[config.mk]
export PLATFORM = ihp-sg13g2
export DESIGN_NAME = pre_proc_hpf
export DESIGN_NICKNAME = d
export VERILOG_FILES = /design/src/rtl/pre_proc_hpf.sv
export SDC_FILE = /design/constraint.sdc
export NUM_CORES = 1
export LEC_CHECK = 0
export BUFFER_PORTS_ARGS = -buffer_cell sg13g2_buf_2
export CORE_AREA = 22 22 383 386
export DETAILED_ROUTE_END_ITERATION = 10
export DIE_AREA = 0 0 405 408
export PLACE_DENSITY = 0.71
export SKIP_LAST_GASP = 1
export SYNTH_ARGS = -nofsm -noshare
export SYNTH_HDL_FRONTEND = slang
export SYNTH_SLANG_ARGS = --single-unit
[constraint.sdc]
create_clock -name clock -period 7.8 [get_ports clock]
set_input_delay 0.78 -clock clock [delete_from_list [all_inputs] [get_ports clock]]
set_output_delay 0.78 -clock clock [all_outputs]
set_load 0.005 [all_outputs]
[src/rtl/pre_proc_hpf.sv]
// pre_proc_hpf: G.729 encoder pre-processor, stage 1.
// Second-order IIR high-pass filter (140 Hz) with the /2 input scaling folded into
// the numerator. One sample is processed per accepted start pulse on a single
// 32x16 multiplier over eight FSM states. Arithmetic is bit-exact to the ITU basic
// operators, with saturation applied at every step.
// Optional build macro HPF_SAT_FLAG_EN adds a sticky sat_flag output.
module pre_proc_hpf #(
  parameter logic signed [15:0] B0 = 16'sd1899,
  parameter logic signed [15:0] B1 = -16'sd3798,
  parameter logic signed [15:0] B2 = 16'sd1899,
  parameter logic signed [15:0] A1 = 16'sd7807,
  parameter logic signed [15:0] A2 = -16'sd3733
) (
  input  logic        clock,
  input  logic        reset,
  input  logic        start,
  input  logic [15:0] x_in,
  output logic        busy,
  output logic        done,
  output logic [15:0] y_out,
  output logic [31:0] acc_out
`ifdef HPF_SAT_FLAG_EN
  ,
  output logic        sat_flag
`endif
);

  typedef enum logic [2:0] {
    IDLE  = 3'd0,
    MA1   = 3'd1,
    MA2   = 3'd2,
    MB0   = 3'd3,
    MB1   = 3'd4,
    MB2   = 3'd5,
    SHIFT = 3'd6,
    OUT   = 3'd7
  } state_t;

  state_t state_r, state_s;

  logic [15:0] x0_r, x1_r, x2_r;
  logic [15:0] y1_hi_r, y1_lo_r, y2_hi_r, y2_lo_r;
  logic [31:0] acc_r;

  logic signed [31:0] op_a_s;
  logic signed [15:0] op_b_s;
  logic signed [47:0] prod_s;
  logic        corner_s;
  logic [32:0] term_s;
  logic [31:0] term_sat_s;
  logic [32:0] mac_sum_s;
  logic [31:0] mac_s;
  logic        shl_ovf_s;
  logic [31:0] shl_s;
  logic [16:0] rnd_sum_s;
  logic        rnd_ovf_s;
  logic [15:0] rnd_s;

  // Clamp a 33-bit two's-complement sum into the signed 32-bit range.
  function automatic logic [31:0] sat32(input logic [32:0] v);
    if (v[32] != v[31]) begin
      if (v[32]) sat32 = 32'h8000_0000;
      else       sat32 = 32'h7FFF_FFFF;
    end else begin
      sat32 = v[31:0];
    end
  endfunction

  // State register.
  always_ff @(posedge clock) begin
    if (!reset) state_r <= IDLE;
    else        state_r <= state_s;
  end

  // Next-state sequencing: a fixed walk through the seven work states.
  always_comb begin
    state_s = state_r;
    case (state_r)
      IDLE: begin
        if (start) state_s = MA1;
        else       state_s = IDLE;
      end
      MA1:     state_s = MA2;
      MA2:     state_s = MB0;
      MB0:     state_s = MB1;
      MB1:     state_s = MB2;
      MB2:     state_s = SHIFT;
      SHIFT:   state_s = OUT;
      OUT:     state_s = IDLE;
      default: state_s = IDLE;
    endcase
  end

  // Multiplier operand select. The feedback taps rebuild the DPF value {hi, lo, 0}
  // so one 32x16 product yields Mpy_32_16 exactly after dropping 16 bits.
  always_comb begin
    op_a_s   = 32'sd0;
    op_b_s   = 16'sd0;
    corner_s = 1'b0;
    case (state_r)
      MA1: begin
        op_a_s   = {y1_hi_r, y1_lo_r[14:0], 1'b0};
        op_b_s   = A1;
        corner_s = (y1_hi_r == 16'h8000) && (A1 == 16'sh8000);
      end
      MA2: begin
        op_a_s   = {y2_hi_r, y2_lo_r[14:0], 1'b0};
        op_b_s   = A2;
        corner_s = (y2_hi_r == 16'h8000) && (A2 == 16'sh8000);
      end
      MB0:     begin op_a_s = {{16{x0_r[15]}}, x0_r}; op_b_s = B0; end
      MB1:     begin op_a_s = {{16{x1_r[15]}}, x1_r}; op_b_s = B1; end
      MB2:     begin op_a_s = {{16{x2_r[15]}}, x2_r}; op_b_s = B2; end
      default: begin op_a_s = 32'sd0; op_b_s = 16'sd0; end
    endcase
  end

  assign prod_s = 48'(op_a_s) * 48'(op_b_s);

  // Product term: Mpy_32_16 for feedback taps, L_mult for feed-forward taps.
  // When hi and the coefficient are both -32768, L_mult(hi,n) saturates to
  // 0x7FFFFFFF, one below the exact product, so the term is trimmed by one.
  always_comb begin
    if ((state_r == MA1) || (state_r == MA2)) begin
      if (corner_s) term_s = {prod_s[47:16], 1'b0} - 33'd1;
      else          term_s = {prod_s[47:16], 1'b0};
    end else begin
      term_s = {prod_s[31:0], 1'b0};
    end
  end

  assign term_sat_s = sat32(term_s);
  assign mac_sum_s  = {acc_r[31], acc_r} + {term_sat_s[31], term_sat_s};
  assign mac_s      = sat32(mac_sum_s);

  assign shl_ovf_s  = (acc_r[31:28] != 4'h0) && (acc_r[31:28] != 4'hF);
  assign shl_s      = shl_ovf_s ? (acc_r[31] ? 32'h8000_0000 : 32'h7FFF_FFFF)
                                : {acc_r[28:0], 3'b000};

  // round(): upper half plus bit 15; only positive overflow is possible.
  assign rnd_sum_s  = {acc_r[31], acc_r[31:16]} + {16'd0, acc_r[15]};
  assign rnd_ovf_s  = (rnd_sum_s[16] != rnd_sum_s[15]);
  assign rnd_s      = rnd_ovf_s ? 16'h7FFF : rnd_sum_s[15:0];

  // Datapath and filter memory; outputs only change in the OUT state.
  always_ff @(posedge clock) begin
    if (!reset) begin
      busy    <= 1'b0;
      done    <= 1'b0;
      y_out   <= 16'd0;
      acc_out <= 32'd0;
      acc_r   <= 32'd0;
      x0_r    <= 16'd0;
      x1_r    <= 16'd0;
      x2_r    <= 16'd0;
      y1_hi_r <= 16'd0;
      y1_lo_r <= 16'd0;
      y2_hi_r <= 16'd0;
      y2_lo_r <= 16'd0;
    end else begin
      done <= 1'b0;
      case (state_r)
        IDLE: begin
          if (start) begin
            x0_r  <= x_in;
            acc_r <= 32'd0;
            busy  <= 1'b1;
          end
        end
        MA1, MA2, MB0, MB1, MB2: acc_r <= mac_s;
        SHIFT: acc_r <= shl_s;
        OUT: begin
          y_out   <= rnd_s;
          acc_out <= acc_r;
          y2_hi_r <= y1_hi_r;
          y2_lo_r <= y1_lo_r;
          y1_hi_r <= acc_r[31:16];
          y1_lo_r <= {1'b0, acc_r[15:1]};
          x2_r    <= x1_r;
          x1_r    <= x0_r;
          done    <= 1'b1;
          busy    <= 1'b0;
        end
        default: ;
      endcase
    end
  end

`ifdef HPF_SAT_FLAG_EN
  logic term_ovf_s, mac_ovf_s, sat_pend_r;

  assign term_ovf_s = (term_s[32] != term_s[31]) || corner_s;
  assign mac_ovf_s  = (mac_sum_s[32] != mac_sum_s[31]);

  // Collect saturation events during a sample and publish them on the done cycle.
  always_ff @(posedge clock) begin
    if (!reset) begin
      sat_pend_r <= 1'b0;
      sat_flag   <= 1'b0;
    end else begin
      case (state_r)
        MA1, MA2, MB0, MB1, MB2: sat_pend_r <= sat_pend_r | term_ovf_s | mac_ovf_s;
        SHIFT:   sat_pend_r <= sat_pend_r | shl_ovf_s;
        OUT:     sat_flag   <= sat_flag | sat_pend_r | rnd_ovf_s;
        default: ;
      endcase
    end
  end
`endif

endmodule

==> qor.yml, run 1 <==
crit_fanout: 8
start_util_pct: 44.5
dp.final_hpwl_um: 132000
drv_fanout: 1
synth-compound-area-share_pct: 24.6
syn_inst: 5231
setup_violations: 0
grt_remaining_overflow: 0
vdd_drop_max_v: 0.00335
timing.fmax_ghz: 0.131
vias: 37800
die_height_um: 408
hold_viol_final: 0
clock_latency_ps: 300
cts_tree: "built"
design.core.area_mm2: 0.131
yosysTopAreaCell: "xnor2_1"
drt_first_pass_iters: 6
clk_pin_slew_worst_paths_ps: 20
fp.dieW_um: 405
dieArea_mm2: 0.165
arrival_ps: 7790
violations: "max-fanout violations"
ys.flop_type: "dfrbpq_1"
drt-total-wl_um: 160000
drv_cap: 0
place.gp.congestion: 0.572
dp_slack_ps: -121
min_to: "y_out[15]"
timing.rr.start: "state_r[1]"
status: "finished, violations left"
track_usage_pct: 11.8
numClockSinks: 164
detailed_place.area_mm2: 0.0581
synth-seq-cells: 164
whs_ps: 295
synthTopCellsByCount: "640 x nand2_1, 567 x xnor2_1, 526 x a21oi_1"
path_common_cell: "buf_1"
antenna_cells: 0
synth-simple-area-share_pct: 29.6
ctsHoldBuffers: 0
drtIter0Drc: 3176
ctsRootBufferMaster: "buf_16"
hold_depth: 2
yosysWarnings: 1
slew_viol_final: 0
drc_errors: 0
skew_ps: 15.6
cts_buffers: 49
synth_most_common_cell: "nand2_1"
hp-class: "reg -> reg"
power_density_mw_per_mm2: 57.0
crit_path_start_kind: "flop"
cp.required_ps: 7980
grt_start_max_net_pins: 17
worst_slack_ps: 185
vias_per_cell: 6.69
synth_top_area_share_pct: 14.1
antenna_found_initial: 0
synth_xor_area_share_pct: 18.9
synth-seq-area-share_pct: 13.8
tap_cells: 0
tightest_slew_ps: 667
grt_pass1_vias: 33800
path_class: "reg -> reg"
num_rows: 96
ant_nets: 0
worstReg2RegEnd: "acc_r[29]"
grt_pass1_wl_um: 233000
timing.slew.headroom_pct: 73.4
crit_slowest_cell: "xor2_1"
yosysUniqueCellTypes: 39
h-tree-depth: 5
drive_above_1_share_pct: 7.55
startpoint: "state_r[1]"
synthTopCellsByArea: "xnor2_1 14%, dfrbpq_1 14%, a21oi_1 8.2%"
end_kind: "flop"
period_minus_slack_ps: 7620
period_share_pct: 97.6
port_buffers: 68
synth_comb_area_leader: "simple AND/OR/NAND/NOR gates"
synthMuxAreaShare_pct: 2.49
cts_buffer_depth: 3
syn2layout_area_growth_pct: 9.49
netlist_area_mm2: 0.0582
min_from: "y_out[15]"
r2r_slack_ps: 180
total_leakage_power_nw: 4460
pin_count: 69
wl_per_cell_um: 28.3
r2r_cells: 59
slowest_delay_ps: 230
syn_area_per_cell_um2: 11.1
stdcell_area_mm2: 0.0637
nNetsFinal: 5662
[cells in the final DEF, fill, tap and decap left out, types with 25 or more instances in the layout]
cell type / synthesis / layout
mux2_1: 80 / 77
xor2_1: 191 / 191
buf_16: 1 / 49
buf_2: 123 / 192
or2_1: 69 / 68
nand2_1: 640 / 631
buf_4: 38 / 25
nand2b_1: 91 / 88
buf_1: 487 / 624
o21ai_1: 476 / 476
nor3_1: 89 / 74
nand3b_1: 70 / 70
nand3_1: 127 / 127
xnor2_1: 567 / 567
and2_1: 167 / 161
dfrbpq_1: 164 / 161
nor2_1: 525 / 511
nand4_1: 36 / 36
a21oi_1: 526 / 483
inv_1: 113 / 116
or3_1: 30 / 30
a22oi_1: 114 / 114
a221oi_1: 127 / 127
a21oi_2: 7 / 50
a21o_1: 159 / 149
and3_1: 51 / 48
tiehi: 1 / 164
nor2b_1: 89 / 85
[per-stage QoR]
stage / instances / util, % / setup TNS, ps / power, mW
4_1_cts: 5346 / 46.3 / 0 / 3.53
2_1_floorplan: 5394 / - / 0 / 2.00
3_3_place_gp: 5273 / 44.4 / 0 / 2.25
3_5_place_dp: 5273 / 44.4 / -2070 / 2.26
5_1_grt: 5645 / 48.7 / -6840 / 3.77
6_report: 5645 / 48.7 / 0 / 3.64
[report_power, final]
group / internal (mW) / switching [mW] / total, mW
registers: 1.19 / 0.0411 / 1.23
logic: 0.442 / 0.703 / 1.15
clock network: 0.911 / 0.343 / 1.26
total: 2.54 / 1.09 / 3.64
[metal layers]
| layer | global-route usage, % | routed length, µm |
|---|---|---|
| Metal4 | 0.791 | 15800 |
| Metal5 | 0.239 | 1020 |
| Metal2 | 28.2 | 72400 |
| Metal3 | 19.1 | 70700 |
[cells by family (layout without fill, tap and decap cells)]
kind of cell	after synthesis	after routing
AND/OR/NAND/NOR	2042	2042
XOR/XNOR	758	758
multiplexers	80	80
flip-flops	164	164
other	1	164
buffers and inverters	776	1027
AO/OA/AOI/OAI	1410	1410
[what timing repair did]
item                                   CTS  global route
pin swaps                               13           230
setup endpoints to repair               29            32
setup buffers                           20           300
resized for setup                        6           196
endpoints found under the hold margin    0             0
gates cloned                             0             0
[flip-flops by register name, indices dropped and copies added (netlist names)]
name	count
acc_out	32
acc_r	32
busy	1
done	1
state_r	3
x0_r	16
x1_r	16
x2_r	16
y2_hi_r	16
y2_lo_r	15
y_out	16
[critical path: cells and delay by family, from the launching register on]
kind                      cells  cell delay [ps]
AOI/OAI and AO/OA            23             2950
xor gates and xnor gates      9             1520
buffers and inverters        15             1460
DFF                           1              220
muxes                         1              100
and+or+nand+nor              11             1280
[cell type report]
class	instances	area [µm²]
fillers	8102	67100
multi-input cells	4290	44600
flip-flops and latches	164	8040
repair buffers	860	7080
clock buffers	49	2220
tie cells	164	1190
inverters	114	624
clock inverters	4	21.8
[how the worst max path moves through the flow]
stage / end / slack, ps
final: acc_r[29] / 180
after global routing: acc_r[6] / -330
after CTS: acc_r[8] / 0.7
after detailed placement: acc_r[6] / -120
after global placement: acc_r[8] / 80
after floorplan: acc_r[30] / 1180
No activity file was read; power rests on OpenSTA's default activity.
==> inputs of run 2 (changes only) <==
Settings changed: ABC_AREA set to 1, CORE_AREA 22 22 383 386 to 22 22 362 365, DIE_AREA 0 0 405 408 to 0 0 384 387, SETUP_SLACK_MARGIN set to 0.1.
==> qor.yml, run 2 <==
synthTopCellsByArea: "dfrbpq_1 16%, xnor2_1 11%, nand2_1 10%"
fp.dieW_um: 384  # -5.2%
drive_above_1_share_pct: 14.0  # +6.4 points
ctsRootBufferMaster: "buf_16"
start_util_pct: 44.7  # +0.16 points
antenna_found_initial: 0  # unchanged
h-tree-depth: 5  # unchanged
skew_ps: 15.5  # -0.0929 ps
crit_slowest_cell: "dfrbpq_1"
clk_pin_slew_worst_paths_ps: 20  # about the same
power_density_mw_per_mm2: 59.3  # +3.9%
drv_fanout: 1  # unchanged
setup_violations: 0  # unchanged
nNetsFinal: 4884  # -14%
die_height_um: 387  # -5.1%
hold_viol_final: 0  # unchanged
wl_metal4_um: 6520  # -59%
path_common_cell: "nand2_2"
p_total_mw: 3.16  # -13%
vias: 29000  # -23%
num_rows: 90  # -6.3%
syn_inst: 4615  # -12%
ctsHoldBuffers: 0  # unchanged
drt-total-wl_um: 120000  # -25%
numClockSinks: 164  # unchanged
crit_path_start_kind: "flop"
dp.final_hpwl_um: 104000  # -22%
grt_remaining_overflow: 0  # unchanged
timing.fmax_ghz: 0.143  # +8.7%
cp.required_ps: 7970  # about the same
layout_commonest_cell: "nand2_1"
drt_first_pass_iters: 7  # +1
grt_pass1_vias: 27700  # -18%
violations: "max-fanout violations"
synth-seq-area-share_pct: 15.6  # +1.8 points
period_share_pct: 89.8  # -7.8 points
critPathBufInv: 6  # -9
grt_pass1_wl_um: 183000  # -22%
hp-class: "reg -> reg"
cts_buffer_depth: 3  # unchanged
yosysWarnings: 1  # unchanged
netlist_area_mm2: 0.0516  # -11%
vias_per_cell: 5.95  # -11%
tightest_slew_ps: 476  # -191 ps
pin_count: 69  # unchanged
setup_tns_ps: 0  # unchanged
yosysTopAreaCell: "dfrbpq_1"
synth-seq-cells: 164  # unchanged
timing.slew.headroom_pct: 81.0  # +7.6 points
cts_buffers: 49  # unchanged
port_buffers: 68  # unchanged
grt_start_max_net_pins: 17  # unchanged
period_minus_slack_ps: 7000  # -611 ps
synth_most_common_cell: "nand2_1"
rsz0062_at_grt: "false"
ant_nets: 0  # unchanged
whs_ps: 297  # +2.16 ps
critical_path.top_delay_family: "simple AND/OR/NAND/NOR gates"
tap_cells: 0  # unchanged
track_usage_pct: 10.3  # -1.5 points
path_class: "reg -> reg"
wl_metal2_um: 58200  # -20%
reg_top3: "acc_out (32), acc_r (32)"
layout_common_cells: "727 x nand2_1, 500 x inv_1, 417 x a21oi_1"
drtIter0Drc: 1779  # -44%
antenna_cells: 0  # unchanged
arrival_ps: 7180  # -610 ps
slew_viol_final: 0  # unchanged
dieArea_mm2: 0.149  # -10%
syn_area_per_cell_um2: 11.2  # +0.53%
crit_fanout: 8  # unchanged
status: "finished, violations left"
design.core.area_mm2: 0.116  # -12%
syn2layout_area_growth_pct: 3.11
drv_cap: 0  # unchanged
yosysUniqueCellTypes: 39  # unchanged
synth_top_area_share_pct: 15.6  # +1.4 points
total_leakage_power_nw: 4120  # -7.7%
synthTopCellsByCount: "727 x nand2_1, 496 x inv_1, 417 x a21oi_1"
end_kind: "flop"
ys.flop_type: "dfrbpq_1"
place.gp.congestion: 0.545  # -4.7%
wl_per_cell_um: 24.6  # -13%
slowest_delay_ps: 330  # +100 ps
routed-wl-metal3_um: 55000  # -22%
cts_tree: "built"
drc_errors: 0  # unchanged
vdd_drop_max_v: 0.00721  # +110%
clock_latency_ps: 300  # about the same
## run 2: cell types whose count changed after synthesis, moves of 172 or more
cell / change
buf_1: -417
nand2_2: +270
o21ai_1: -187
inv_1: +383
xnor2_1: -172
nand3_1: +228
## run 2: path summary, 6_finish.rpt
check	cells after the start	slack [ps]	end	from
setup / recovery	71	800	acc_r[24]	state_r[1]
hold / removal	2	300	busy	busy
setup reg to reg	71	800	acc_r[24]	state_r[1]
hold reg to reg	2	300	busy	busy
## run 2: layout make-up
cell class,instances,area [µm²]
Clock inverter,4,21.8
Tie cell,164,1190
Inverter,572,3460
Fill cell,7343,62400
Multi-Input combinational cell,3679,36400
Timing Repair Buffer,235,1910
Sequential cell,164,8030
Clock buffer,49,2220
## run 2: tightest hold or removal path: cells and delay by family (launching register included)
family | cells | cell delay, ps
AND/OR/NAND/NOR | 1 | 40
AO/OA/AOI/OAI | 1 | 50
flip-flops | 1 | 170
## run 2: kinds of logic after synthesis
| family | Yosys count | synth area share, % |
|---|---|---|
| other cells | 1 | 0.0141 |
| xor+xnor | 640 | 18.0 |
| buf+inv | 771 | 13.9 |
| compound gates | 826 | 15.4 |
| simple gates | 2213 | 37.1 |
| flops | 164 | 15.6 |
## run 2: repair_timing
| action | CTS | global route |
|---|---|---|
| endpoints found under the hold margin | 0 | 0 |
| gates resized for setup | 0 | 7 |
| setup buffers | 0 | 15 |
| setup endpoints to repair | 0 | 32 |
## run 2: where the power goes
part           total (mW)  switching (mW)  internal (mW)
Clock                1.26           0.347          0.911
Sequential           1.21          0.0232           1.18
Combinational       0.690           0.439          0.250
Total                3.16           0.809           2.34
## run 2: per-stage QoR
step           utilization (%)  setup WS [ps]  area, µm²  std cells
3_3_place_gp              43.9            673      50800       4799
2_1_floorplan                -           2490      52800       4778
5_1_grt                   46.0            107      53200       4867
3_5_place_dp              43.9            554      50800       4799
6_report                  46.0            796      53200       4867
4_1_cts                   45.9            460      53000       4852
## run 2: layer usage
layer	vias to the layer above	share of wire [%]	track usage, %
Metal1	15000	-	-
Metal2	13000	49	24.4
Metal3	924	46	17.2
Metal4	20	5.4	0.388
Metal5	-	0.14	0.0182
